This run uses the ASAP7 PDK with modified .lib files. The gates' delay, capacitance and power values were changed, so the results differ from those of the original ASAP7. The other PDK files (.lef, .gds, wire RC) are unchanged.

`config.mk`:
```
export PLATFORM = asap7
export DESIGN_NAME = batch_xfer_sequencer
export DESIGN_NICKNAME = d
export VERILOG_FILES = /design/src/rtl/batch_xfer_sequencer_pkg.sv /design/src/rtl/xfer_side_counter.sv /design/src/rtl/batch_xfer_sequencer.sv
export SDC_FILE = /design/constraint.sdc
export NUM_CORES = 1
export LEC_CHECK = 0
export BUFFER_PORTS_ARGS = -buffer_cell BUFx4_ASAP7_75t_R
export CORE_ASPECT_RATIO = 1.5
export CORE_UTILIZATION = 50
export CORNER = WC
export CTS_BUF_LIST = BUFx4_ASAP7_75t_R BUFx8_ASAP7_75t_R
export DETAILED_ROUTE_END_ITERATION = 10
export GPL_ROUTABILITY_DRIVEN = 0
export GPL_TIMING_DRIVEN = 1
export PLACE_DENSITY_LB_ADDON = 0.08
export SYNTH_ARGS = -nofsm -noshare
export SYNTH_HDL_FRONTEND = slang
export SYNTH_HIERARCHICAL = 1
export SYNTH_MINIMUM_KEEP_SIZE = 0
export SYNTH_SLANG_ARGS = --single-unit
export TNS_END_PERCENT = 10
export WC_NLDM_LIB_FILES = /design/modified/asap7sc7p5t_AO_RVT_SS_nldm_211120.lib /design/modified/asap7sc7p5t_INVBUF_RVT_SS_nldm_220122.lib /design/modified/asap7sc7p5t_OA_RVT_SS_nldm_211120.lib /design/modified/asap7sc7p5t_SIMPLE_RVT_SS_nldm_211120.lib /design/modified/asap7sc7p5t_SEQ_RVT_SS_nldm_220123.lib
```
`constraint.sdc`:
```
# times in ps, capacitances in fF
create_clock -name aclk -period 503 [get_ports aclk]
set_input_delay 50.3 -clock aclk [delete_from_list [all_inputs] [get_ports aclk]]
set_output_delay 50.3 -clock aclk [all_outputs]
set_load 2 [all_outputs]
```
`src/rtl/batch_xfer_sequencer_pkg.sv`:
```
// Shared encodings for the batch transfer sequencer: command ops, result status
// and the sequencing FSM states.
package batch_xfer_sequencer_pkg;

  localparam logic [1:0] OP_RSVD   = 2'b00;
  localparam logic [1:0] OP_WR     = 2'b01;
  localparam logic [1:0] OP_RD     = 2'b10;
  localparam logic [1:0] OP_DUPLEX = 2'b11;

  localparam logic [1:0] STAT_OK      = 2'b00;
  localparam logic [1:0] STAT_INVALID = 2'b01;
  localparam logic [1:0] STAT_ABORTED = 2'b10;

  typedef enum logic [1:0] {
    ST_IDLE  = 2'b00,
    ST_CHECK = 2'b01,
    ST_RUN   = 2'b10,
    ST_DONE  = 2'b11
  } state_e;

  // A side's bank range must be ordered, inside the bank array and non-empty.
  function automatic logic side_cfg_ok(input int unsigned first,
                                       input int unsigned last,
                                       input int unsigned banks,
                                       input logic        count_nz);
    return (first <= last) && (last < banks) && count_nz;
  endfunction

endpackage

```
`src/rtl/xfer_side_counter.sv`:
```
// Bank index and beat counter for one transfer side; walks first..last banks,
// count beats each, switching banks without a bubble.
module xfer_side_counter #(
  parameter int BANK_W = 4,
  parameter int ADDR_W = 16
) (
  input  logic              aclk,
  input  logic              aresetn,
  input  logic              i_load,
  input  logic              i_run,
  input  logic              i_step,
  input  logic [BANK_W-1:0] i_bank_first,
  input  logic [BANK_W-1:0] i_bank_last,
  input  logic [ADDR_W-1:0] i_count,
  output logic [BANK_W-1:0] o_bank,
  output logic [ADDR_W-1:0] o_beat_idx,
  output logic              o_active,
  output logic              o_done
);

  localparam logic [BANK_W-1:0] BANK_ONE = BANK_W'(32'd1);
  localparam logic [ADDR_W-1:0] ADDR_ONE = ADDR_W'(32'd1);

  logic [BANK_W-1:0] r_bank;
  logic [ADDR_W-1:0] r_idx;
  logic              r_finished;
  logic              w_beat;
  logic              w_idx_last;
  logic              w_bank_last;

  assign w_beat      = o_active && i_step;
  assign w_idx_last  = (r_idx == (i_count - ADDR_ONE));
  assign w_bank_last = (r_bank == i_bank_last);

  assign o_bank     = r_bank;
  assign o_beat_idx = r_idx;
  assign o_active   = i_run && !r_finished;
  // Finishing counts as done so the FSM leaves RUN right after the last beat.
  assign o_done     = r_finished || (w_beat && w_idx_last && w_bank_last);

  // Bank/beat progression.
  always_ff @(posedge aclk) begin
    if (!aresetn) begin
      r_bank     <= {BANK_W{1'b0}};
      r_idx      <= {ADDR_W{1'b0}};
      r_finished <= 1'b0;
    end else if (i_load) begin
      r_bank     <= i_bank_first;
      r_idx      <= {ADDR_W{1'b0}};
      r_finished <= 1'b0;
    end else if (w_beat) begin
      if (w_idx_last) begin
        if (w_bank_last) begin
          r_finished <= 1'b1;
        end else begin
          r_bank <= r_bank + BANK_ONE;
          r_idx  <= {ADDR_W{1'b0}};
        end
      end else begin
        r_idx <= r_idx + ADDR_ONE;
      end
    end else begin
      r_bank     <= r_bank;
      r_idx      <= r_idx;
      r_finished <= r_finished;
    end
  end

endmodule

```
`src/rtl/batch_xfer_sequencer.sv`:
```
// Batch transfer sequencer: takes one command, validates it, then walks write
// and/or read BRAM banks issuing enables and addresses until done or aborted.
module batch_xfer_sequencer
  import batch_xfer_sequencer_pkg::*;
#(
  parameter int WR_BANKS = 16,
  parameter int RD_BANKS = 8,
  parameter int ADDR_W   = 16,
  localparam int WB_W    = $clog2(WR_BANKS),
  localparam int RB_W    = $clog2(RD_BANKS)
) (
  input  logic              aclk,
  input  logic              aresetn,
  input  logic              cmd_valid,
  output logic              cmd_ready,
  input  logic [1:0]        cmd_op,
  input  logic [WB_W-1:0]   wr_bank_first,
  input  logic [WB_W-1:0]   wr_bank_last,
  input  logic [ADDR_W-1:0] wr_base,
  input  logic [ADDR_W-1:0] wr_count,
  input  logic [RB_W-1:0]   rd_bank_first,
  input  logic [RB_W-1:0]   rd_bank_last,
  input  logic [ADDR_W-1:0] rd_base,
  input  logic [ADDR_W-1:0] rd_count,
  input  logic              abort,
  input  logic              wr_beat,
  output logic              wr_we,
  output logic [ADDR_W-1:0] wr_addr,
  output logic [WB_W-1:0]   demux_sel,
  output logic              rd_en,
  output logic [ADDR_W-1:0] rd_addr,
  output logic [RB_W-1:0]   mux_sel,
  output logic              busy,
  output logic              done,
  output logic [1:0]        status
);

  state_e            r_state;
  state_e            w_state_nxt;
  logic [1:0]        r_op;
  logic [1:0]        r_status;
  logic [WB_W-1:0]   r_wr_first;
  logic [WB_W-1:0]   r_wr_last;
  logic [ADDR_W-1:0] r_wr_base;
  logic [ADDR_W-1:0] r_wr_count;
  logic [RB_W-1:0]   r_rd_first;
  logic [RB_W-1:0]   r_rd_last;
  logic [ADDR_W-1:0] r_rd_base;
  logic [ADDR_W-1:0] r_rd_count;
  logic [RB_W-1:0]   r_mux_sel;

  logic              w_accept;
  logic              w_wr_side;
  logic              w_rd_side;
  logic              w_cfg_ok;
  logic              w_load;
  logic              w_run;
  logic              w_all_fin;
  logic [WB_W-1:0]   w_wr_bank;
  logic [ADDR_W-1:0] w_wr_idx;
  logic              w_wr_active;
  logic              w_wr_done;
  logic [RB_W-1:0]   w_rd_bank;
  logic [ADDR_W-1:0] w_rd_idx;
  logic              w_rd_active;
  logic              w_rd_done;

  assign w_accept  = cmd_valid && (r_state == ST_IDLE);
  assign w_wr_side = (r_op == OP_WR) || (r_op == OP_DUPLEX);
  assign w_rd_side = (r_op == OP_RD) || (r_op == OP_DUPLEX);
  assign w_cfg_ok  = (r_op != OP_RSVD)
      && (!w_wr_side || side_cfg_ok(32'(r_wr_first), 32'(r_wr_last), unsigned'(WR_BANKS),
                                    (r_wr_count != {ADDR_W{1'b0}})))
      && (!w_rd_side || side_cfg_ok(32'(r_rd_first), 32'(r_rd_last), unsigned'(RD_BANKS),
                                    (r_rd_count != {ADDR_W{1'b0}})));
  assign w_load    = (r_state == ST_CHECK) && w_cfg_ok;
  assign w_run     = (r_state == ST_RUN);
  assign w_all_fin = (!w_wr_side || w_wr_done) && (!w_rd_side || w_rd_done);

  xfer_side_counter #(.BANK_W(WB_W), .ADDR_W(ADDR_W)) u_wr_side (
    .aclk         (aclk),
    .aresetn      (aresetn),
    .i_load       (w_load),
    .i_run        (w_run && w_wr_side),
    .i_step       (wr_beat),
    .i_bank_first (r_wr_first),
    .i_bank_last  (r_wr_last),
    .i_count      (r_wr_count),
    .o_bank       (w_wr_bank),
    .o_beat_idx   (w_wr_idx),
    .o_active     (w_wr_active),
    .o_done       (w_wr_done)
  );

  xfer_side_counter #(.BANK_W(RB_W), .ADDR_W(ADDR_W)) u_rd_side (
    .aclk         (aclk),
    .aresetn      (aresetn),
    .i_load       (w_load),
    .i_run        (w_run && w_rd_side),
    .i_step       (1'b1),
    .i_bank_first (r_rd_first),
    .i_bank_last  (r_rd_last),
    .i_count      (r_rd_count),
    .o_bank       (w_rd_bank),
    .o_beat_idx   (w_rd_idx),
    .o_active     (w_rd_active),
    .o_done       (w_rd_done)
  );

  // FSM state register.
  always_ff @(posedge aclk) begin
    if (!aresetn) begin
      r_state <= ST_IDLE;
    end else begin
      r_state <= w_state_nxt;
    end
  end

  // FSM next-state logic; abort only matters while running.
  always_comb begin
    w_state_nxt = r_state;
    case (r_state)
      ST_IDLE:  w_state_nxt = w_accept ? ST_CHECK : ST_IDLE;
      ST_CHECK: w_state_nxt = w_cfg_ok ? ST_RUN : ST_DONE;
      ST_RUN:   w_state_nxt = (w_all_fin || abort) ? ST_DONE : ST_RUN;
      ST_DONE:  w_state_nxt = ST_IDLE;
      default:  w_state_nxt = ST_IDLE;
    endcase
  end

  // Command latch, result status and read-return bank select.
  always_ff @(posedge aclk) begin
    if (!aresetn) begin
      r_op       <= OP_RSVD;
      r_status   <= STAT_OK;
      r_wr_first <= {WB_W{1'b0}};
      r_wr_last  <= {WB_W{1'b0}};
      r_wr_base  <= {ADDR_W{1'b0}};
      r_wr_count <= {ADDR_W{1'b0}};
      r_rd_first <= {RB_W{1'b0}};
      r_rd_last  <= {RB_W{1'b0}};
      r_rd_base  <= {ADDR_W{1'b0}};
      r_rd_count <= {ADDR_W{1'b0}};
      r_mux_sel  <= {RB_W{1'b0}};
    end else begin
      if (w_accept) begin
        r_op       <= cmd_op;
        r_wr_first <= wr_bank_first;
        r_wr_last  <= wr_bank_last;
        r_wr_base  <= wr_base;
        r_wr_count <= wr_count;
        r_rd_first <= rd_bank_first;
        r_rd_last  <= rd_bank_last;
        r_rd_base  <= rd_base;
        r_rd_count <= rd_count;
      end
      // A final beat that coincides with abort still completes cleanly.
      if (w_accept) begin
        r_status <= STAT_OK;
      end else if ((r_state == ST_CHECK) && !w_cfg_ok) begin
        r_status <= STAT_INVALID;
      end else if (w_run && abort && !w_all_fin) begin
        r_status <= STAT_ABORTED;
      end else begin
        r_status <= r_status;
      end
      r_mux_sel <= w_rd_active ? w_rd_bank : {RB_W{1'b0}};
    end
  end

  // FSM / datapath outputs; an idle or finished side drives all zeros.
  always_comb begin
    cmd_ready = (r_state == ST_IDLE);
    busy      = (r_state != ST_IDLE);
    done      = (r_state == ST_DONE);
    status    = r_status;
    mux_sel   = r_mux_sel;
    if (w_wr_active) begin
      wr_we     = wr_beat;
      wr_addr   = r_wr_base + w_wr_idx;
      demux_sel = w_wr_bank;
    end else begin
      wr_we     = 1'b0;
      wr_addr   = {ADDR_W{1'b0}};
      demux_sel = {WB_W{1'b0}};
    end
    if (w_rd_active) begin
      rd_en   = 1'b1;
      rd_addr = r_rd_base + w_rd_idx;
    end else begin
      rd_en   = 1'b0;
      rd_addr = {ADDR_W{1'b0}};
    end
  end

endmodule

```
`asap7_excerpts/config.mk`:
```
# Some lines of asap7/config.mk
# A value set with ?= is a default, which the design's own settings replace.
export DONT_USE_CELLS          = *x1p*_ASAP7* *xp*_ASAP7*
export DONT_USE_CELLS          += SDF* ICG*
export PLACE_DENSITY ?= 0.60
export MIN_ROUTING_LAYER       ?= M2
export MIN_CLK_ROUTING_LAYER   ?= M4
export MAX_ROUTING_LAYER       ?= M7
```
`asap7_excerpts/tech.lef`:
```
# Some lines of asap7/lef/asap7_tech_1x_201209.lef
LAYER M1
  TYPE ROUTING ;
  DIRECTION VERTICAL ;
  PITCH 0.036 ;
  WIDTH 0.018 ;
END M1
LAYER M2
  TYPE ROUTING ;
  DIRECTION HORIZONTAL ;
  WIDTH 0.018 ;
  PITCH 0.045 0.036 ;
END M2
LAYER M3
  TYPE ROUTING ;
  DIRECTION VERTICAL ;
  PITCH 0.036 ;
  WIDTH 0.018 ;
END M3
LAYER M4
  TYPE ROUTING ;
  DIRECTION HORIZONTAL ;
  PITCH 0.048 ;
  WIDTH 0.024 ;
END M4
LAYER M5
  TYPE ROUTING ;
  DIRECTION VERTICAL ;
  PITCH 0.048 ;
  WIDTH 0.024 ;
END M5
LAYER M6
  TYPE ROUTING ;
  DIRECTION HORIZONTAL ;
  PITCH 0.064 ;
  WIDTH 0.032 ;
END M6
LAYER M7
  TYPE ROUTING ;
  DIRECTION VERTICAL ;
  PITCH 0.064 ;
  WIDTH 0.032 ;
  TYPE ROUTING ;
  DIRECTION VERTICAL ;
END M7
# Some lines of asap7/lef/asap7sc7p5t_28_R_1x_220121a.lef
SITE asap7sc7p5t
  CLASS CORE ;
  SIZE 0.054 BY 0.270 ;
END asap7sc7p5t
```
`asap7_excerpts/setRC.tcl`:
```
# Some lines of asap7/setRC.tcl
# Resistance in kohm and capacitance in fF, per um of wire. Final timing uses extracted values instead.
set_layer_rc -layer M2 -resistance 4.62311E-02 -capacitance 1.84542E-01
set_layer_rc -layer M3 -resistance 3.63251E-02 -capacitance 1.53955E-01
set_layer_rc -layer M4 -resistance 2.03083E-02 -capacitance 1.89434E-01
set_layer_rc -layer M5 -resistance 1.93005E-02 -capacitance 1.71593E-01
set_layer_rc -layer M6 -resistance 1.18619E-02 -capacitance 1.76146E-01
set_layer_rc -layer M7 -resistance 1.25311E-02 -capacitance 1.47030E-01
set_wire_rc -signal -resistance 3.23151E-02 -capacitance 1.73323E-01
set_wire_rc -clock -resistance 5.13971E-02 -capacitance 1.44549E-01
```
`asap7_excerpts/modified/cells.lib`:
```
/* modified .lib (not the original values) */
/* An excerpt, not the whole library; the values are the modified ones that the flow read. It holds,
   for a selection of cell families, the type with the most total area after synthesis of run 1. It
   also covers part of the worst setup path after layout of run 1. Some of that path's arcs have
   their delay table, with only the index points near the path's slews and loads. Of an arc's
   conditions, only those that set its delay on the path are kept. The other tables are samples, cut
   to their first index points. Units and nominal conditions, the same in each file, are given once.
   Everything else is left out. */
/* /design/modified/asap7sc7p5t_AO_RVT_SS_nldm_211120.lib (modified) */
library (asap7sc7p5t_AO_RVT_SS_nldm_211120) {
  delay_model : table_lookup;
  capacitive_load_unit (1,ff);
  leakage_power_unit : "1pW";
  time_unit : "1ps";
  voltage_unit : "1V";
  nom_voltage : 0.63;
  lu_table_template (delay_template_7x7_x1) {
    variable_1 : input_net_transition;
    variable_2 : total_output_net_capacitance;
  }
  power_lut_template (power_template_7x7_x1) {
    variable_1 : input_transition_time;
    variable_2 : total_output_net_capacitance;
  }
  cell (AO21x1_ASAP7_75t_R) {
    area : 0.08748;
    leakage_power () {
      value : 2074.24;
    }
    pin (Y) {
      direction : output;
      function : "(A1 * A2) + (B)";
      timing () {
        related_pin : "A2";
        timing_sense : positive_unate;
        timing_type : combinational;
        cell_fall (delay_template_7x7_x1) {
          index_1 ("40, 80");
          index_2 ("0.72, 1.44, 2.88");
          values ( \
            "40.3748, 45.1148, 53.4378", \
            "48.6122, 53.7345, 62.3893" \
          );
        }
      }
      internal_power () {
        related_pin : "B";
        when : "(!A1 * !A2)";
        rise_power (power_template_7x7_x1) {
          index_1 ("5, 10, 20");
          index_2 ("0.72, 1.44, 2.88");
          values ( \
            "0.0718336, 0.0741901, 0.075991", \
            "0.0697529, 0.0722005, 0.0741716", \
            "0.0659271, 0.0680928, 0.0705451" \
          );
        }
      }
    }
    pin (A1) {
      direction : input;
      capacitance : 0.704873;
    }
    pin (A2) {
      direction : input;
      capacitance : 0.723705;
    }
    pin (B) {
      direction : input;
      capacitance : 0.724923;
    }
  }
  cell (AO21x2_ASAP7_75t_R) {
    area : 0.10206;
    pin (Y) {
      direction : output;
      function : "(A1 * A2) + (B)";
      timing () {
        related_pin : "B";
        timing_sense : positive_unate;
        timing_type : combinational;
        when : "(!A1 * A2)";
        cell_fall (delay_template_7x7_x1) {
          index_1 ("20, 40");
          index_2 ("1.44, 2.88, 5.76");
          values ( \
            "44.1964, 49.7949, 58.9615", \
            "49.393, 54.9691, 64.0721" \
          );
        }
      }
    }
    pin (A1) {
      direction : input;
      capacitance : 0.705486;
    }
    pin (A2) {
      direction : input;
      capacitance : 0.72567;
    }
    pin (B) {
      direction : input;
      capacitance : 0.726495;
    }
  }
  cell (AO221x2_ASAP7_75t_R) {
    area : 0.16038;
    pin (Y) {
      direction : output;
      function : "(A1 * A2) + (B1 * B2) + (C)";
      timing () {
        related_pin : "A1";
        timing_sense : positive_unate;
        timing_type : combinational;
        when : "(A2 * B1 * !B2 * !C)";
        cell_fall (delay_template_7x7_x1) {
          index_1 ("10, 20, 40, 80");
          index_2 ("1.44, 2.88, 5.76");
          values ( \
            "58.2159, 64.9558, 75.5773", \
            "60.3998, 67.1209, 77.7555", \
            "64.2502, 71.0367, 81.6337", \
            "71.1968, 78.0032, 88.6785" \
          );
        }
      }
    }
    pin (A1) {
      direction : input;
      capacitance : 0.597989;
    }
    pin (A2) {
      direction : input;
      capacitance : 0.554262;
    }
    pin (B1) {
      direction : input;
      capacitance : 0.662484;
    }
    pin (B2) {
      direction : input;
      capacitance : 0.617306;
    }
    pin (C) {
      direction : input;
      capacitance : 0.613502;
    }
  }
  cell (AO32x1_ASAP7_75t_R) {
    area : 0.11664;
    pin (Y) {
      direction : output;
      function : "(A1 * A2 * A3) + (B1 * B2)";
      timing () {
        related_pin : "B1";
        timing_sense : positive_unate;
        timing_type : combinational;
        when : "(A1 * A2 * !A3 * B2)";
        cell_fall (delay_template_7x7_x1) {
          index_1 ("5, 10, 20, 40");
          index_2 ("0.72, 1.44");
          values ( \
            "44.5281, 50.0358", \
            "45.7736, 51.3023", \
            "48.5809, 54.1214", \
            "55.0774, 60.5985" \
          );
        }
      }
    }
    pin (A1) {
      direction : input;
      capacitance : 0.63976;
    }
    pin (A2) {
      direction : input;
      capacitance : 0.52451;
    }
    pin (A3) {
      direction : input;
      capacitance : 0.590681;
    }
    pin (B1) {
      direction : input;
      capacitance : 0.569087;
    }
    pin (B2) {
      direction : input;
      capacitance : 0.511139;
    }
  }
}
/* /design/modified/asap7sc7p5t_INVBUF_RVT_SS_nldm_220122.lib (modified) */
library (asap7sc7p5t_INVBUF_RVT_SS_nldm_211120) {
  lu_table_template (delay_template_7x7_x1) {
    variable_1 : input_net_transition;
    variable_2 : total_output_net_capacitance;
  }
  cell (BUFx2_ASAP7_75t_R) {
    area : 0.0729;
    leakage_power () {
      value : 2395.09;
    }
    pin (Y) {
      direction : output;
      function : "A";
    }
    pin (A) {
      direction : input;
      capacitance : 0.491305;
    }
  }
  cell (BUFx3_ASAP7_75t_R) {
    area : 0.08748;
    pin (Y) {
      direction : output;
      function : "A";
      timing () {
        related_pin : "A";
        timing_sense : positive_unate;
        timing_type : combinational;
        cell_fall (delay_template_7x7_x1) {
          index_1 ("10, 20");
          index_2 ("2.88, 5.76");
          values ( \
            "16.102, 19.1478", \
            "18.0772, 21.1304" \
          );
        }
      }
    }
    pin (A) {
      direction : input;
      capacitance : 0.570076;
    }
  }
  cell (INVx1_ASAP7_75t_R) {
    area : 0.04374;
    leakage_power () {
      value : 707.158;
    }
    pin (Y) {
      direction : output;
      function : "!A";
    }
    pin (A) {
      direction : input;
      capacitance : 0.596129;
    }
  }
  cell (INVx2_ASAP7_75t_R) {
    area : 0.05832;
    pin (Y) {
      direction : output;
      function : "!A";
      timing () {
        related_pin : "A";
        timing_sense : negative_unate;
        timing_type : combinational;
        cell_fall (delay_template_7x7_x1) {
          index_1 ("20, 40, 80, 160");
          index_2 ("1.44, 2.88");
          values ( \
            "9.37506, 12.429", \
            "12.6446, 16.8961", \
            "17.0693, 23.1109", \
            "22.9703, 31.2931" \
          );
        }
      }
    }
    pin (A) {
      direction : input;
      capacitance : 1.14264;
    }
  }
}
/* /design/modified/asap7sc7p5t_OA_RVT_SS_nldm_211120.lib (modified) */
library (asap7sc7p5t_OA_RVT_SS_nldm_211120) {
  lu_table_template (delay_template_7x7_x1) {
    variable_1 : input_net_transition;
    variable_2 : total_output_net_capacitance;
  }
  power_lut_template (power_template_7x7_x1) {
    variable_1 : input_transition_time;
    variable_2 : total_output_net_capacitance;
  }
  cell (OA211x2_ASAP7_75t_R) {
    area : 0.11664;
    leakage_power () {
      value : 2154.93;
    }
    pin (Y) {
      direction : output;
      function : "(A1 * B * C) + (A2 * B * C)";
      timing () {
        related_pin : "A1";
        timing_sense : positive_unate;
        timing_type : combinational;
        cell_rise (delay_template_7x7_x1) {
          index_1 ("5, 10, 20");
          index_2 ("1.44, 2.88, 5.76");
          values ( \
            "23.457, 27.5022, 34.2735", \
            "24.3173, 28.3525, 35.1321", \
            "26.1533, 30.2003, 36.968" \
          );
        }
      }
      internal_power () {
        related_pin : "C";
        when : "(!A1 * A2 * B)";
        rise_power (power_template_7x7_x1) {
          index_1 ("5, 10, 20");
          index_2 ("1.44, 2.88");
          values ( \
            "0.111037, 0.113947", \
            "0.110515, 0.113433", \
            "0.109596, 0.112746" \
          );
        }
      }
    }
    pin (A1) {
      direction : input;
      capacitance : 0.615424;
    }
    pin (A2) {
      direction : input;
      capacitance : 0.654708;
    }
    pin (B) {
      direction : input;
      capacitance : 0.496321;
    }
    pin (C) {
      direction : input;
      capacitance : 0.510212;
    }
  }
}
/* /design/modified/asap7sc7p5t_SIMPLE_RVT_SS_nldm_211120.lib (modified) */
library (asap7sc7p5t_SIMPLE_RVT_SS_nldm_211120) {
  lu_table_template (delay_template_7x7_x1) {
    variable_1 : input_net_transition;
    variable_2 : total_output_net_capacitance;
  }
  cell (AND2x2_ASAP7_75t_R) {
    area : 0.08748;
    leakage_power () {
      value : 4358.83;
    }
    pin (Y) {
      direction : output;
      function : "(A * B)";
      timing () {
        related_pin : "A";
        timing_sense : positive_unate;
        timing_type : combinational;
        cell_rise (delay_template_7x7_x1) {
          index_1 ("5, 10");
          index_2 ("1.44, 2.88");
          values ( \
            "23.7985, 28.5704", \
            "24.9978, 29.7673" \
          );
        }
      }
    }
    pin (A) {
      direction : input;
      capacitance : 0.460921;
    }
    pin (B) {
      direction : input;
      capacitance : 0.5051;
    }
  }
  cell (MAJx2_ASAP7_75t_R) {
    area : 0.13122;
    leakage_power () {
      value : 4251.23;
    }
    pin (Y) {
      direction : output;
      function : "(A * B) + (A * C) + (B * C)";
      timing () {
        related_pin : "A";
        timing_sense : positive_unate;
        timing_type : combinational;
        cell_rise (delay_template_7x7_x1) {
          index_1 ("5, 10");
          index_2 ("1.44, 2.88, 5.76");
          values ( \
            "31.71, 37.5995, 47.7984", \
            "33.2354, 39.1085, 49.3198" \
          );
        }
      }
    }
    pin (A) {
      direction : input;
      capacitance : 0.761556;
    }
    pin (B) {
      direction : input;
      capacitance : 1.43334;
    }
    pin (C) {
      direction : input;
      capacitance : 1.20919;
    }
  }
  cell (NAND2x1_ASAP7_75t_R) {
    area : 0.08748;
    leakage_power () {
      value : 1366.67;
    }
    pin (Y) {
      direction : output;
      function : "(!A) + (!B)";
      timing () {
        related_pin : "A";
        timing_sense : negative_unate;
        timing_type : combinational;
        cell_rise (delay_template_7x7_x1) {
          index_1 ("5, 10");
          index_2 ("0.72, 1.44, 2.88");
          values ( \
            "12.8318, 16.9005, 24.8667", \
            "14.2412, 18.345, 26.3441" \
          );
        }
      }
    }
    pin (A) {
      direction : input;
      capacitance : 1.18387;
    }
    pin (B) {
      direction : input;
      capacitance : 1.18329;
    }
  }
  cell (NOR2x1_ASAP7_75t_R) {
    area : 0.08748;
    leakage_power () {
      value : 1704.19;
    }
    pin (Y) {
      direction : output;
      function : "(!A * !B)";
      timing () {
        related_pin : "A";
        timing_sense : negative_unate;
        timing_type : combinational;
        cell_rise (delay_template_7x7_x1) {
          index_1 ("5, 10, 20");
          index_2 ("0.72, 1.44, 2.88");
          values ( \
            "9.06405, 12.0866, 18.0658", \
            "10.1249, 13.1699, 19.1736", \
            "11.9614, 15.0292, 21.0694" \
          );
        }
      }
    }
    pin (A) {
      direction : input;
      capacitance : 1.12825;
    }
    pin (B) {
      direction : input;
      capacitance : 1.14678;
    }
  }
  cell (OR3x1_ASAP7_75t_R) {
    area : 0.08748;
    leakage_power () {
      value : 2223.22;
    }
    pin (Y) {
      direction : output;
      function : "(A) + (B) + (C)";
      timing () {
        related_pin : "A";
        timing_sense : positive_unate;
        timing_type : combinational;
        cell_rise (delay_template_7x7_x1) {
          index_1 ("5, 10");
          index_2 ("0.72, 1.44");
          values ( \
            "12.3205, 15.4417", \
            "13.4374, 16.574" \
          );
        }
      }
    }
    pin (A) {
      direction : input;
      capacitance : 0.691966;
    }
    pin (B) {
      direction : input;
      capacitance : 0.643738;
    }
    pin (C) {
      direction : input;
      capacitance : 0.644394;
    }
  }
  cell (TIEHIx1_ASAP7_75t_R) {
    area : 0.04374;
    leakage_power () {
      value : 1.36551;
    }
    pin (H) {
      direction : output;
      function : "1";
    }
  }
  cell (XNOR2x2_ASAP7_75t_R) {
    area : 0.16038;
    leakage_power () {
      value : 6166.32;
    }
    pin (Y) {
      direction : output;
      function : "(A * B) + (!A * !B)";
      timing () {
        related_pin : "A";
        timing_sense : positive_unate;
        timing_type : combinational;
        when : "B";
        cell_rise (delay_template_7x7_x1) {
          index_1 ("5, 10");
          index_2 ("1.44, 2.88");
          values ( \
            "29.6478, 35.1193", \
            "30.8782, 36.3517" \
          );
        }
      }
    }
    pin (A) {
      direction : input;
      capacitance : 0.884147;
    }
    pin (B) {
      direction : input;
      capacitance : 0.841615;
    }
  }
}
/* /design/modified/asap7sc7p5t_SEQ_RVT_SS_nldm_220123.lib (modified) */
library (asap7sc7p5t_SEQ_RVT_SS_nldm_220123) {
  lu_table_template (delay_template_7x7) {
    variable_1 : input_net_transition;
    variable_2 : total_output_net_capacitance;
  }
  power_lut_template (passive_power_template_7x1) {
    variable_1 : input_transition_time;
  }
  cell (DFFHQNx1_ASAP7_75t_R) {
    area : 0.2916;
    leakage_power () {
      value : 6076.1;
    }
    pin (QN) {
      direction : output;
      function : "IQN";
      timing () {
        related_pin : "CLK";
        timing_sense : non_unate;
        timing_type : rising_edge;
        cell_rise (delay_template_7x7) {
          index_1 ("10, 20");
          index_2 ("1.44, 2.88");
          values ( \
            "83.0367, 96.3058", \
            "86.9325, 100.197" \
          );
        }
      }
    }
    pin (CLK) {
      direction : input;
      capacitance : 0.500235;
      internal_power () {
        when : "(!D * !QN)";
        fall_power (passive_power_template_7x1) {
          index_1 ("5, 10");
          values ( \
            "0.419711, 0.417755" \
          );
        }
      }
    }
    pin (D) {
      direction : input;
      capacitance : 0.587693;
    }
    ff (IQN,IQNN) {
      clocked_on : "CLK";
      next_state : "!D";
    }
  }
}
```
Results with the modified .lib:
Cells and area after synthesis of run 1, for the excerpt's cell types
instances and area
  cell                           number  total area (sq um)
  DFFHQNx1                       128     37.325
  OA211x2                        96      11.197
  AO21x1                         115     10.060
  XNOR2x2                        61      9.783
  AND2x2                         73      6.386
  INVx1                          145     6.342
  BUFx2                          69      5.030
  OR3x1                          37      3.237
  AO32x1                         22      2.566
  NOR2x1                         29      2.537
  NAND2x1                        28      2.449
  MAJx2                          10      1.312
  AO21x2                         7       0.714
  AO221x2                        4       0.642
  BUFx3                          2       0.175
  INVx2                          3       0.175
  TIEHIx1                        1       0.044
  types not in the excerpt (38)  346     42.369
  all cells                      1176    142.345

Slew, load and delay along the final worst setup path of run 1
Extracted parasitics: loads include the wires, and delays are computed at the effective capacitance, not at the whole load.

start of the path
  path kind = register -> output
  clock arrival at the launching flip-flop = 61.7 ps

arc by arc
  cell      pins       edges         input wire delay (ps)  input transition (ps)  load capacitance (fF)  cell delay (ps)  output arrival (ps)
  DFFHQNx1  CLK to QN  rise to rise  0.0                    13.5                   1.99                   89.4             151.1
  INVx2     A to Y     rise to fall  0.2                    49.9                   2.53                   17.1             168.4
  BUFx3     A to Y     fall to fall  0.1                    18.6                   3.68                   18.5             187.0
  AO22x1    B1 to Y    fall to fall  0.3                    11.0                   0.76                   41.1             228.4
  AO32x1    B1 to Y    fall to fall  0.1                    18.6                   0.82                   48.9             277.4
  AO21x2    B to Y     fall to fall  0.1                    20.2                   1.74                   45.3             322.8
  AO221x2   A1 to Y    fall to fall  0.2                    20.4                   4.54                   73.1             396.2
  AO21x1    A2 to Y    fall to fall  0.4                    42.7                   0.76                   41.2             437.8
  AO21x2    A2 to Y    fall to fall  0.0                    16.7                   1.15                   39.7             477.5
  BUFx6f    A to Y     fall to fall  0.1                    17.1                   2.20                   14.5             492.2

at the end point
  data arrival time = 492.4 ps
  required time = 452.7 ps
  setup slack = -39.7 ps

Results with the modified .lib:
==> metrics.txt, run 1 <==
largest net degree at the start of global routing 101; CP Launch Type register; total CTS buffers 17; final setup margin -39.7 ps; Setup CP Type register to output pin; hpwl dp 2780 um; All-Layer GR Usage 0.124; post-synthesis simple-gate area fraction 0.212; final worst path period need 543 ps; fillers 1625; drt drc 0; Setup Skew 9.11 ps; vias in the first global route 11100; ant diodes 0; Cells after Synth 1176; WL M2 1140 um; synthesized-area fraction occupied by adder cells 0.0121; Slew headroom 0.371; xor and xnor fraction of the mapped netlist area 0.111; Critical R2R Capture status[1]$_SDFFE_PP0P_; CTS Hold Bufs 0; Sink Count 128; CTS tree done; remaining antenna violation count 0; commonest non-fill, non-tap cell in the layout BUFx3; Crit Reg-Reg Startpoint r_wr_count[1]$_SDFFE_PN0P_; failing checks negative setup slack; synthesized area 142 sq um; Synth area leader DFFHQNx1; final hold viol count 0; DR WL M3 2210 um; layout cell share with drive strength beyond 1 0.530; Critical Path RT 453 ps; Pre-antenna DRT Iters 4; Compound-Gate Fraction of Synth Area 0.311; Initial Utilization 0.506; worst hold margin 14.1 ps; I/O pins 131; routed wire length 3650 um; largest cells by area after synthesis DFFHQNx1 (26%), OA211x2 (7.9%), AO21x1 (7.1%), XNOR2x2 (6.9%), OA21x2 (4.7%); Static Leak 3790 nW; vias 11500; largest family of logic cells by synthesized area compound AO/OA/AOI/OAI gates; RSZ-0062 raised after global routing yes; Pwr per Cell Area 6110 nW/um^2; Min-Delay Endpoint r_rd_base[0]$_SDFFE_PN0P_; Max Freq 1840 MHz; total global routing overflow 0; Synthesis Warnings 34; worst slew pin tran 201 ps; H-tree levels 4; first-pass GRT wire length 5530 um; period utilization 1.08; CTS max path bufs 2; Clk Latency, worst-skew pair 63 ps; WHS Path Cells 2; CTS root buf BUFx4; post-synthesis cell type count 55; height of the die 22.7 um; fraction of registers with async set/reset 0; Worst VDD drop 2.58 mV; row count 76; Avg Vias per Cell 7.33; core area 281 sq um; Reg2Reg Depth 14; die extent in x 15.8 um; Initial DRC Count 260; Crit. End Element output pin; Hold Crit Start rd_base[0]; setup TNS -356 ps; Area Growth Syn to Fin 21.6%; crit path DAT 492 ps; Max Cap Viol 0; Post-synth top flop DFFHQNx1; top-area cell type share of the netlist area 0.262; reg-to-reg slack, setup 11 ps; commonest cells after routing, fill and taps aside BUFx3 (151), INVx1 (131), DFFHQNx1 (128); nets@finish 1489; WL per Instance 2.33 um; HP Class input pin to register; fin. max-slew vios 0; status finished with violations; count of input and output buffers 130; Worst-path clk slew 15 ps; DR WL M4 166 um; DIE AREA 358 sq um; register area share after synthesis 0.262; syn_area_per_cell 0.121 sq um; final setup violation count 14; crit path max fanout 5; number of synthesized register bits 128
## stage by stage
| step | instance area (sq um) | worst slack (ps) | total power (W) | util | cells |
|---|---|---|---|---|---|
| final | 173 | -39.7 | 0.00106 | 0.615 | 1567 |
| after global routing | 173 | -56.3 | 0.00109 | 0.615 | 1567 |
| after CTS | 173 | -40.3 | 0.00106 | 0.613 | 1565 |
| after detailed placement | 166 | -8.83 | 0.000865 | 0.588 | 1513 |
| after global placement | 166 | -0.550 | 0.000862 | 0.588 | 1513 |
| after floorplan | 143 | -5.87 | 0.000773 | - | 1177 |
## cell usage after synthesis (4+ instances only)
cell	n
AND2x2	73
AND3x1	39
AND4x1	24
AND5x1	8
AO211x2	4
AO21x1	115
AO21x2	7
AO221x2	4
AO222x2	4
AO22x1	15
AO32x1	22
AOI211x1	5
AOI21x1	5
AOI22x1	9
BUFx2	69
BUFx6f	6
DFFHQNx1	128
INVx1	145
MAJx2	10
NAND2x1	28
NOR2x1	29
NOR3x1	10
OA211x2	96
OA21x2	65
OA31x2	5
OAI21x1	23
OR2x2	30
OR3x1	37
OR4x1	16
OR5x1	10
XNOR2x1	4
XNOR2x2	61
XOR2x2	33
## critical path: stages (launching register included)
cell	delay (ps)
DFFHQNx1	89
INVx2	17
BUFx3	19
AO22x1	41
AO32x1	49
AO21x2	45
AO221x2	73
AO21x1	41
AO21x2	40
BUFx6f	15
## sequential cells by signal, indices dropped and copies added (netlist names), 16 cells and up
| register | cells |
|---|---|
| r_rd_base | 16 |
| r_rd_count | 16 |
| r_wr_base | 16 |
| r_wr_count | 16 |
| u_rd_side/o_beat_idx | 16 |
| u_wr_side/o_beat_idx | 16 |
## what timing repair did
action / CTS / global route
pin swaps: 34 / 28
endpoints found under the setup margin: 32 / 39
gates resized for setup: 31 / 11
setup buffers: 20 / 2
cloned: 0 / 0
## per-layer routing
metal,part of all wire,global-route usage,vias to the layer above
M1,-,-,4605
M2,0.31,0.209,6307
M3,0.61,0.318,459
M4,0.045,0.0218,109
M5,0.035,0.0407,0
M6,0,0,0
M7,0,0,-
## final cells by class
cell class	instances	area, sq um	share of cell area
multi-input cells	819	92.4	0.534
tie cells	2	0.0875	0.000505
inverters	148	6.72	0.0388
clock inverters	14	1.43	0.00825
clock buffers	18	3.00	0.0173
flip-flops and latches	128	37.3	0.216
repair buffers	286	27.7	0.160
well taps	152	4.43	0.0256
## cell families (layout without fill, tap and decap cells)
kind of cell / after synthesis / after routing
flip-flops: 128 / 128
buffers and inverters: 228 / 466
XOR/XNOR: 98 / 98
AO/OA/AOI/OAI: 392 / 392
other: 1 / 2
AND/OR/NAND/NOR: 317 / 317
adder cells (fa/ha/maj): 12 / 12
## power by group
part           internal [W]  total (W)  switching, W
combinational      0.000241   0.000554      0.000310
sequential         0.000290   0.000316     0.0000255
clock             0.0000763   0.000187      0.000111
total              0.000607    0.00106      0.000447
## how the worst max path moves through the flow
| stage | slack [ps] | end | from |
|---|---|---|---|
| floorplan | -6 | status[1]$_SDFFE_PP0P_ | r_wr_count[0]$_SDFFE_PN0P_ |
| global placement | -0.6 | u_wr_side/o_beat_idx[6]$_SDFFE_PP0P_ | r_wr_count[1]$_SDFFE_PN0P_ |
| detailed placement | -9 | u_wr_side/o_beat_idx[12]$_SDFFE_PP0P_ | r_wr_count[1]$_SDFFE_PN0P_ |
| CTS | -40 | rd_addr[13] | u_rd_side/o_beat_idx[6]$_SDFFE_PP0P_ |
| global route | -56 | rd_addr[15] | u_rd_side/o_beat_idx[6]$_SDFFE_PP0P_ |
| finish | -40 | rd_addr[15] | u_rd_side/o_beat_idx[5]$_SDFFE_PP0P_ |
Note: power is estimated with default switching activity, not from simulation.
==> inputs of run 2 (changes only) <==
- ABC_AREA: default -> 1
Results with the modified .lib:
==> metrics.txt, run 2 <==
Post-synth top flop DFFHQNx1; Switching Share 0.458 (+0.0351); period utilization 0.976 (-0.103); DR WL M4 140 um (-16%); switching power summed over all nets 0.000419 W (-6.2%); crit path max fanout 5 (unchanged); Final Cell Area 192 sq um (+11%); vias in the first global route 11700 (+4.9%); row count 82 (+7.9%); DIE AREA 415 sq um (+16%); WL per Instance 1.83 um (-21%); Pwr per Cell Area 4780 nW/um^2 (-22%); drt drc 0 (unchanged); Post-synth top cells INVx1 (299), OA21x2 (192), OAI21x1 (190); DR top layer M5; core area 330 sq um (+17%); WHS Path Cells 2 (unchanged); final hold viol count 0 (unchanged); Hold Crit Start wr_base[15]; CTS tree done; Comb power frac 0.488 (-0.036); share of power burned in the clock network 0.190 (+0.013); post-synthesis cell type count 45 (-18%); dpl cell area 187 sq um (+13%); commonest cells after routing, fill and taps aside INVx1 (288), OA21x2 (192), OAI21x1 (190); Crit. End Element register; die extent in x 17.0 um (+7.6%); Slew headroom 0.549 (+0.178); Area Growth Syn to Fin 13.9%; Seq. cell area 37.3 sq um (unchanged); DR WL M3 2010 um (-9.1%); commonest non-fill, non-tap cell in the layout INVx1; fillers 1940 (+19%); status finished, final reports clean; Crit Reg-Reg Startpoint r_wr_count[5]$_SDFFE_PN0P_; register share of total power 0.322 (+0.023); Static Leak 3520 nW (-7.0%); Sink Count 128 (unchanged); total CTS buffers 17 (unchanged); Worst VDD drop 2.54 mV (-1.5%); crit path DAT 517 ps (+24 ps); CTS root buf BUFx8; total global routing overflow 0 (unchanged); Initial Utilization 0.510 (+0.00419); routed wire length 3430 um (-6.1%); HP Class input pin to register; layout cell share with drive strength beyond 1 0.401 (-0.129); syn_area_per_cell 0.110 sq um (-9.1%); fraction of registers with async set/reset 0 (unchanged); CTS max path bufs 2 (unchanged); placed cells 1836 (+21%); worst slew pin tran 144 ps (-56.9 ps); Synthesis Warnings 34 (unchanged); Critical R2R Capture status[1]$_SDFFE_PP0P_; Cells after Synth 1529 (+30%); synthesized area 168 sq um (+18%); hpwl dp 2820 um (+1.2%); first-pass GRT wire length 5460 um (-1.3%); most frequent cell after synthesis INVx1; vias 11800 (+2.9%); top-area cell type share of the netlist area 0.222 (-0.0404); fin. max-slew vios 0 (unchanged); multi-input logic area 109 sq um (+18%); register area share after synthesis 0.222 (-0.0404); fin cells 1868 (+19%); nets@finish 1781 (+20%); remaining antenna violation count 0 (unchanged); Min-Delay Endpoint r_wr_base[15]$_SDFFE_PN0P_; final worst path period need 491 ps (-52.0 ps); Setup CP Type register to register; ant diodes 0 (unchanged); Avg Vias per Cell 6.32 (-14%); Synth area leader DFFHQNx1; I/O pins 131 (unchanged); largest net degree at the start of global routing 75 (-26%); largest cells by area after synthesis DFFHQNx1 (22%), OAI21x1 (13%), OA21x2 (12%), NOR2x1 (9.3%), INVx1 (7.8%); Pre-antenna DRT Iters 4 (unchanged); RSZ-0062 raised after global routing yes; Max Freq 2040 MHz (+11%); Critical Path RT 529 ps (+76 ps); Max Cap Viol 0 (unchanged); final setup violation count 0 (-14); height of the die 24.5 um (+8.0%); P_int 0.000493 W (-19%); CP Launch Type register; number of synthesized register bits 128 (unchanged); All-Layer GR Usage 0.103 (-0.0208); H-tree levels 4 (unchanged); WL M2 1160 um (+1.4%); reg-to-reg slack, setup 12 ps (about the same); Setup Skew 3.43 ps (-5.68 ps); Initial DRC Count 91 (-65%); Worst-path clk slew 13 ps (-2 ps); Power Total 0.000915 W (-13%); Clk Latency, worst-skew pair 47 ps (-17 ps); Reg2Reg Depth 15 (+1); count of input and output buffers 130 (unchanged)
[run 2: cell families (layout without fill, tap and decap cells)]
family | count (synthesis) | in the layout | share of synthesized area
AND/OR/NAND/NOR | 511 | 511 | 0.311
AO/OA/AOI/OAI | 415 | 415 | 0.272
buffers and inverters | 407 | 581 | 0.130
flip-flops | 128 | 128 | 0.222
XOR/XNOR | 65 | 65 | 0.0627
adder cells (fa/ha/maj) | 2 | 2 | 0.00243
other | 1 | 2 | 0.000260
[run 2: layout make-up]
type                    instances  area share
flip-flops and latches        128       0.195
repair buffers                211       0.107
clock buffers                  19      0.0166
inverters                     341      0.0825
well taps                     164      0.0250
tie cells                       2    0.000456
multi-input cells             993       0.570
clock inverters                10     0.00380
[run 2: metrics by stage]
step	setup TNS [ps]	setup slack [ps]	hold WS, ps	util
6_report	0	12.3	31.8	0.581
5_1_grt	-6.65	-3.36	28.4	0.581
4_1_cts	0	5.99	28.8	0.580
3_5_place_dp	0	6.19	82.2	0.567
3_3_place_gp	0	10.8	82.2	0.567
2_1_floorplan	-12.4	-12.4	44.2	-
[run 2: timing repair]
item / 4_1_cts / 5_1_grt
endpoints found under the setup margin: 2 / 4
gates resized for setup: 1 / 8
pin swaps: 1 / 2
setup buffers: 1 / 2
hold buffers: 0 / 0
[run 2: per-layer routing]
layer / vias up / GRT usage
M7: - / 0
M6: 0 / 0
M5: 0 / 0.0300
M4: 98 / 0.0202
M3: 330 / 0.254
M2: 6365 / 0.187
M1: 5022 / -
[run 2: how the worst max path moves through the flow]
stage / start / end / slack [ps] / cells after the start
after CTS: u_rd_side/o_beat_idx[1]$_SDFFE_PP0P_ / rd_addr[10] / 6 / 12
final: r_wr_count[5]$_SDFFE_PN0P_ / status[1]$_SDFFE_PP0P_ / 12 / 15
after global placement: r_rd_count[6]$_SDFFE_PN0P_ / status[1]$_SDFFE_PP0P_ / 11 / 15
after global routing: u_rd_side/o_beat_idx[0]$_SDFFE_PP0P_ / rd_addr[10] / -3 / 13
after detailed placement: r_rd_count[6]$_SDFFE_PN0P_ / status[1]$_SDFFE_PP0P_ / 6 / 15
after floorplan: r_wr_count[0]$_SDFFE_PN0P_ / status[1]$_SDFFE_PP0P_ / -12 / 16
[run 2: worst max-delay path, cell delays in order, from the launching register on]
cell and delay, ps:
DFFHQNx1 88, INVx1 34, NOR3x1 21, INVx1 16, OR3x2 49, NOR2x2 13
XOR2x1 31, NOR3x1 29, INVx4 21, NOR2x2 11, AND3x1 25, OR2x2 24
OA22x2 24, OR3x1 32, AO21x1 39, NOR2x1 12
[run 2: power by group through the flow]
stage          combinational (W)  sequential (W)  clock [W]
2_1_floorplan           0.000389        0.000296          0
3_3_place_gp            0.000444        0.000299          0
3_5_place_dp            0.000447        0.000299          0
4_1_cts                 0.000448        0.000295   0.000177
5_1_grt                 0.000469        0.000297   0.000186
6_report                0.000447        0.000295   0.000174
==> inputs of run 3 (changes only) <==
- SYNTH_HIERARCHICAL: 1 -> default
- SYNTH_MINIMUM_KEEP_SIZE: 0 -> default
Results with the modified .lib:
==> metrics.txt, run 3 <==
CTS max path bufs 2 (unchanged); die extent in x 15.7 um (-7.5%); Crit. End Element output pin; share of power burned in the clock network 0.275 (+0.085); Initial DRC Count 163 (+79%); dpl cell area 163 sq um (-13%); Cells after Synth 1241 (-19%); Clk Latency, worst-skew pair 59 ps (+12 ps); switching power summed over all nets 0.000270 W (-36%); setup TNS -798 ps (-798 ps); fraction of registers with async set/reset 0 (unchanged); WL per Instance 1.88 um (+2.3%); P_int 0.000402 W (-18%); worst hold margin 18.8 ps (-13.0 ps); register area share after synthesis 0.265 (+0.0432); All-Layer GR Usage 0.106 (+0.00240); fin cells 1591 (-15%); status finished with violations; worst slew pin tran 180 ps (+36.0 ps); Max stage delay on crit path 88 ps (about the same); largest net degree at the start of global routing 65 (-13%); Pre-antenna DRT Iters 3 (-1); Setup Skew 4.25 ps (+0.819 ps); vias 10200 (-14%); layout cell share with drive strength beyond 1 0.411 (+0.00942); Top Family by Delay on Critical Path buffers and inverters; synthesized area 141 sq um (-16%); count of input and output buffers 130 (unchanged); row count 75 (-8.5%); failing checks negative setup slack; Worst Path Buf+Inv 8 (+5); Post-Place Worst Slack -26.0 ps (-32.2 ps); DR WL M4 146 um (+4.3%); Avg Vias per Cell 6.41 (+1.4%); final hold viol count 0 (unchanged); most frequent cell after synthesis INVx1; Critical Path RT 453 ps (-76 ps); final setup margin -72.3 ps (-84.7 ps); Final Cell Area 168 sq um (-12%); total CTS buffers 17 (unchanged); core area 277 sq um (-16%); Worst-path clk slew 15 ps (+2 ps); largest cells by area after synthesis DFFHQNx1 (27%), NOR2x1 (11%), OA21x2 (10%), OAI21x1 (7.1%), INVx1 (6.6%); drt drc 0 (unchanged); Synthesis Warnings 1 (-97%); DR WL M3 1770 um (-12%); WHS Path Cells 2 (unchanged); I/O pins 131 (unchanged); crit path DAT 525 ps (+8 ps); nets@finish 1519 (-15%); Slew headroom 0.437 (-0.112); total global routing overflow 0 (unchanged); Area Growth Syn to Fin 19.3%; HP Class input pin to register; Max Freq 1740 MHz (-15%); Post-synth top cells INVx1 (211), NOR2x1 (176), OA21x2 (144); vias in the first global route 9993 (-14%); hpwl dp 2430 um (-14%); Static Leak 3190 nW (-9.4%); WL M2 979 um (-15%); ant diodes 0 (unchanged); number of synthesized register bits 128 (unchanged); final setup violation count 16 (+16); CP Launch Type register; Post-synth top flop DFFHQNx1; placed cells 1554 (-15%); first-pass GRT wire length 4750 um (-13%); final worst path period need 575 ps (+84.7 ps); CTS tree done; worst path cell trace INVx2 -> FAx1 -> INVx1 -> FAx1 -> BUFx3 -> NOR2x2 -> OAI21x1 -> INVx1 -> OA22x2 -> NAND2x2 -> AOI21x1 -> NAND2x1 -> INVx1 -> OA21x2 -> INVx2 -> OAI21x1 -> NAND2x1 -> INVx1 -> NOR2x1 -> BUFx4f; Pwr per Cell Area 4020 nW/um^2 (-16%); Max Cap Viol 0 (unchanged); Synth area leader DFFHQNx1; post-synthesis cell type count 40 (-11%); Crit path depth 20 (+5); routed wire length 2990 um (-13%); period utilization 1.14 (+0.168); H-tree levels 4 (unchanged); commonest cells after routing, fill and taps aside INVx1 (204), NOR2x1 (174), OA21x2 (144); crit path max fanout 2 (-3); height of the die 22.6 um (-7.8%); register share of total power 0.391 (+0.069); most used cell, CP INVx1; Sink Count 128 (unchanged); remaining antenna violation count 0 (unchanged); DIE AREA 354 sq um (-15%); fillers 1658 (-15%); Initial Utilization 0.509 (-0.000905); critical path's slowest cell DFFHQNx1; syn_area_per_cell 0.113 sq um (+3.1%); commonest non-fill, non-tap cell in the layout INVx1; Syn Nets 1332; Worst VDD drop 1.72 mV (-32%); Setup CP Type register to output pin; Reg2Reg Depth 17 (+2); Switching Share 0.399 (-0.0582); Comb power frac 0.335 (-0.153); fin. max-slew vios 0 (unchanged); CTS root buf BUFx4; RSZ-0062 raised after global routing yes; top-area cell type share of the netlist area 0.265 (+0.0432)
run 3: cell types whose count changed after synthesis, moves of 10 or more:
| cell | delta |
|---|---|
| NOR2x2 | -49 |
| INVx2 | -36 |
| NAND2x1 | -19 |
| INVx1 | -88 |
| OR3x1 | +12 |
| OA211x2 | +29 |
| OAI21x1 | -104 |
| OA21x2 | -48 |
| AND2x2 | -10 |
| BUFx2 | +16 |
| AO21x1 | +13 |
run 3: final timing paths:
kind                                   startpoint                                    end  slack, ps
min                                  wr_count[11]            r_wr_count[11]$_SDFFE_PN0P_         19
max reg2reg            r_rd_count[0]$_SDFFE_PN0P_  u_rd_side.o_beat_idx[13]$_SDFFE_PP0P_         18
min reg2reg                status[1]$_SDFFE_PP0P_                 status[1]$_SDFFE_PP0P_         90
max          u_wr_side.o_beat_idx[1]$_SDFFE_PP0P_                            wr_addr[15]        -72
run 3: cell type report:
cell class                 instances  area (sq um)  share of cell area
clock buffer                      17          2.90              0.0173
clock inverter                    15          1.68             0.00998
inverter                         214          9.59              0.0571
multi-input combinational        829          89.0               0.529
sequential                       128          37.3               0.222
tap                              150          4.37              0.0260
timing repair buffer             238          23.2               0.138
run 3: what timing repair did:
item / 4_1_cts / 5_1_grt
cloned: 0 / 0
gates resized for setup: 9 / 8
pin swaps: 8 / 5
setup buffers: 2 / 3
endpoints found under the setup margin: 15 / 34
hold buffers: 0 / 0
run 3: worst reg2reg max path: cells and delay by family (launching register included):
family / cells / stage delay, ps
simple gates: 8 / 211
compound gates: 4 / 70
flops: 1 / 83
buf+inv: 5 / 102
run 3: routing by layer:
layer,up-vias,global-route usage,part of all wire
M3,323,0.260,0.59
M1,4318,-,-
M4,88,0.0233,0.049
M5,0,0.0297,0.031
M2,5475,0.190,0.33
M7,-,0,0
M6,0,0,0
run 3: per-stage QoR:
stage / power (W) / util
detailed placement: 0.000494 / 0.588
floorplan: 0.000454 / -
global placement: 0.000493 / 0.588
global route: 0.000698 / 0.607
CTS: 0.000678 / 0.606
finish: 0.000675 / 0.607
run 3: power by group through the flow:
stage	combinational [W]	sequential, W	clock [W]
after floorplan	0.000185	0.000269	0
after global placement	0.000225	0.000268	0
after detailed placement	0.000226	0.000268	0
after CTS	0.000227	0.000264	0.000187
after global routing	0.000237	0.000265	0.000195
final	0.000226	0.000264	0.000185
run 3: logic make-up after synthesis:
| family | Yosys count | synth area share |
|---|---|---|
| XOR/XNOR | 60 | 0.0684 |
| buffers and inverters | 284 | 0.105 |
| flip-flops | 128 | 0.265 |
| AND/OR/NAND/NOR | 438 | 0.298 |
| AO/OA/AOI/OAI | 321 | 0.251 |
| adder cells (fa/ha/maj) | 10 | 0.0124 |
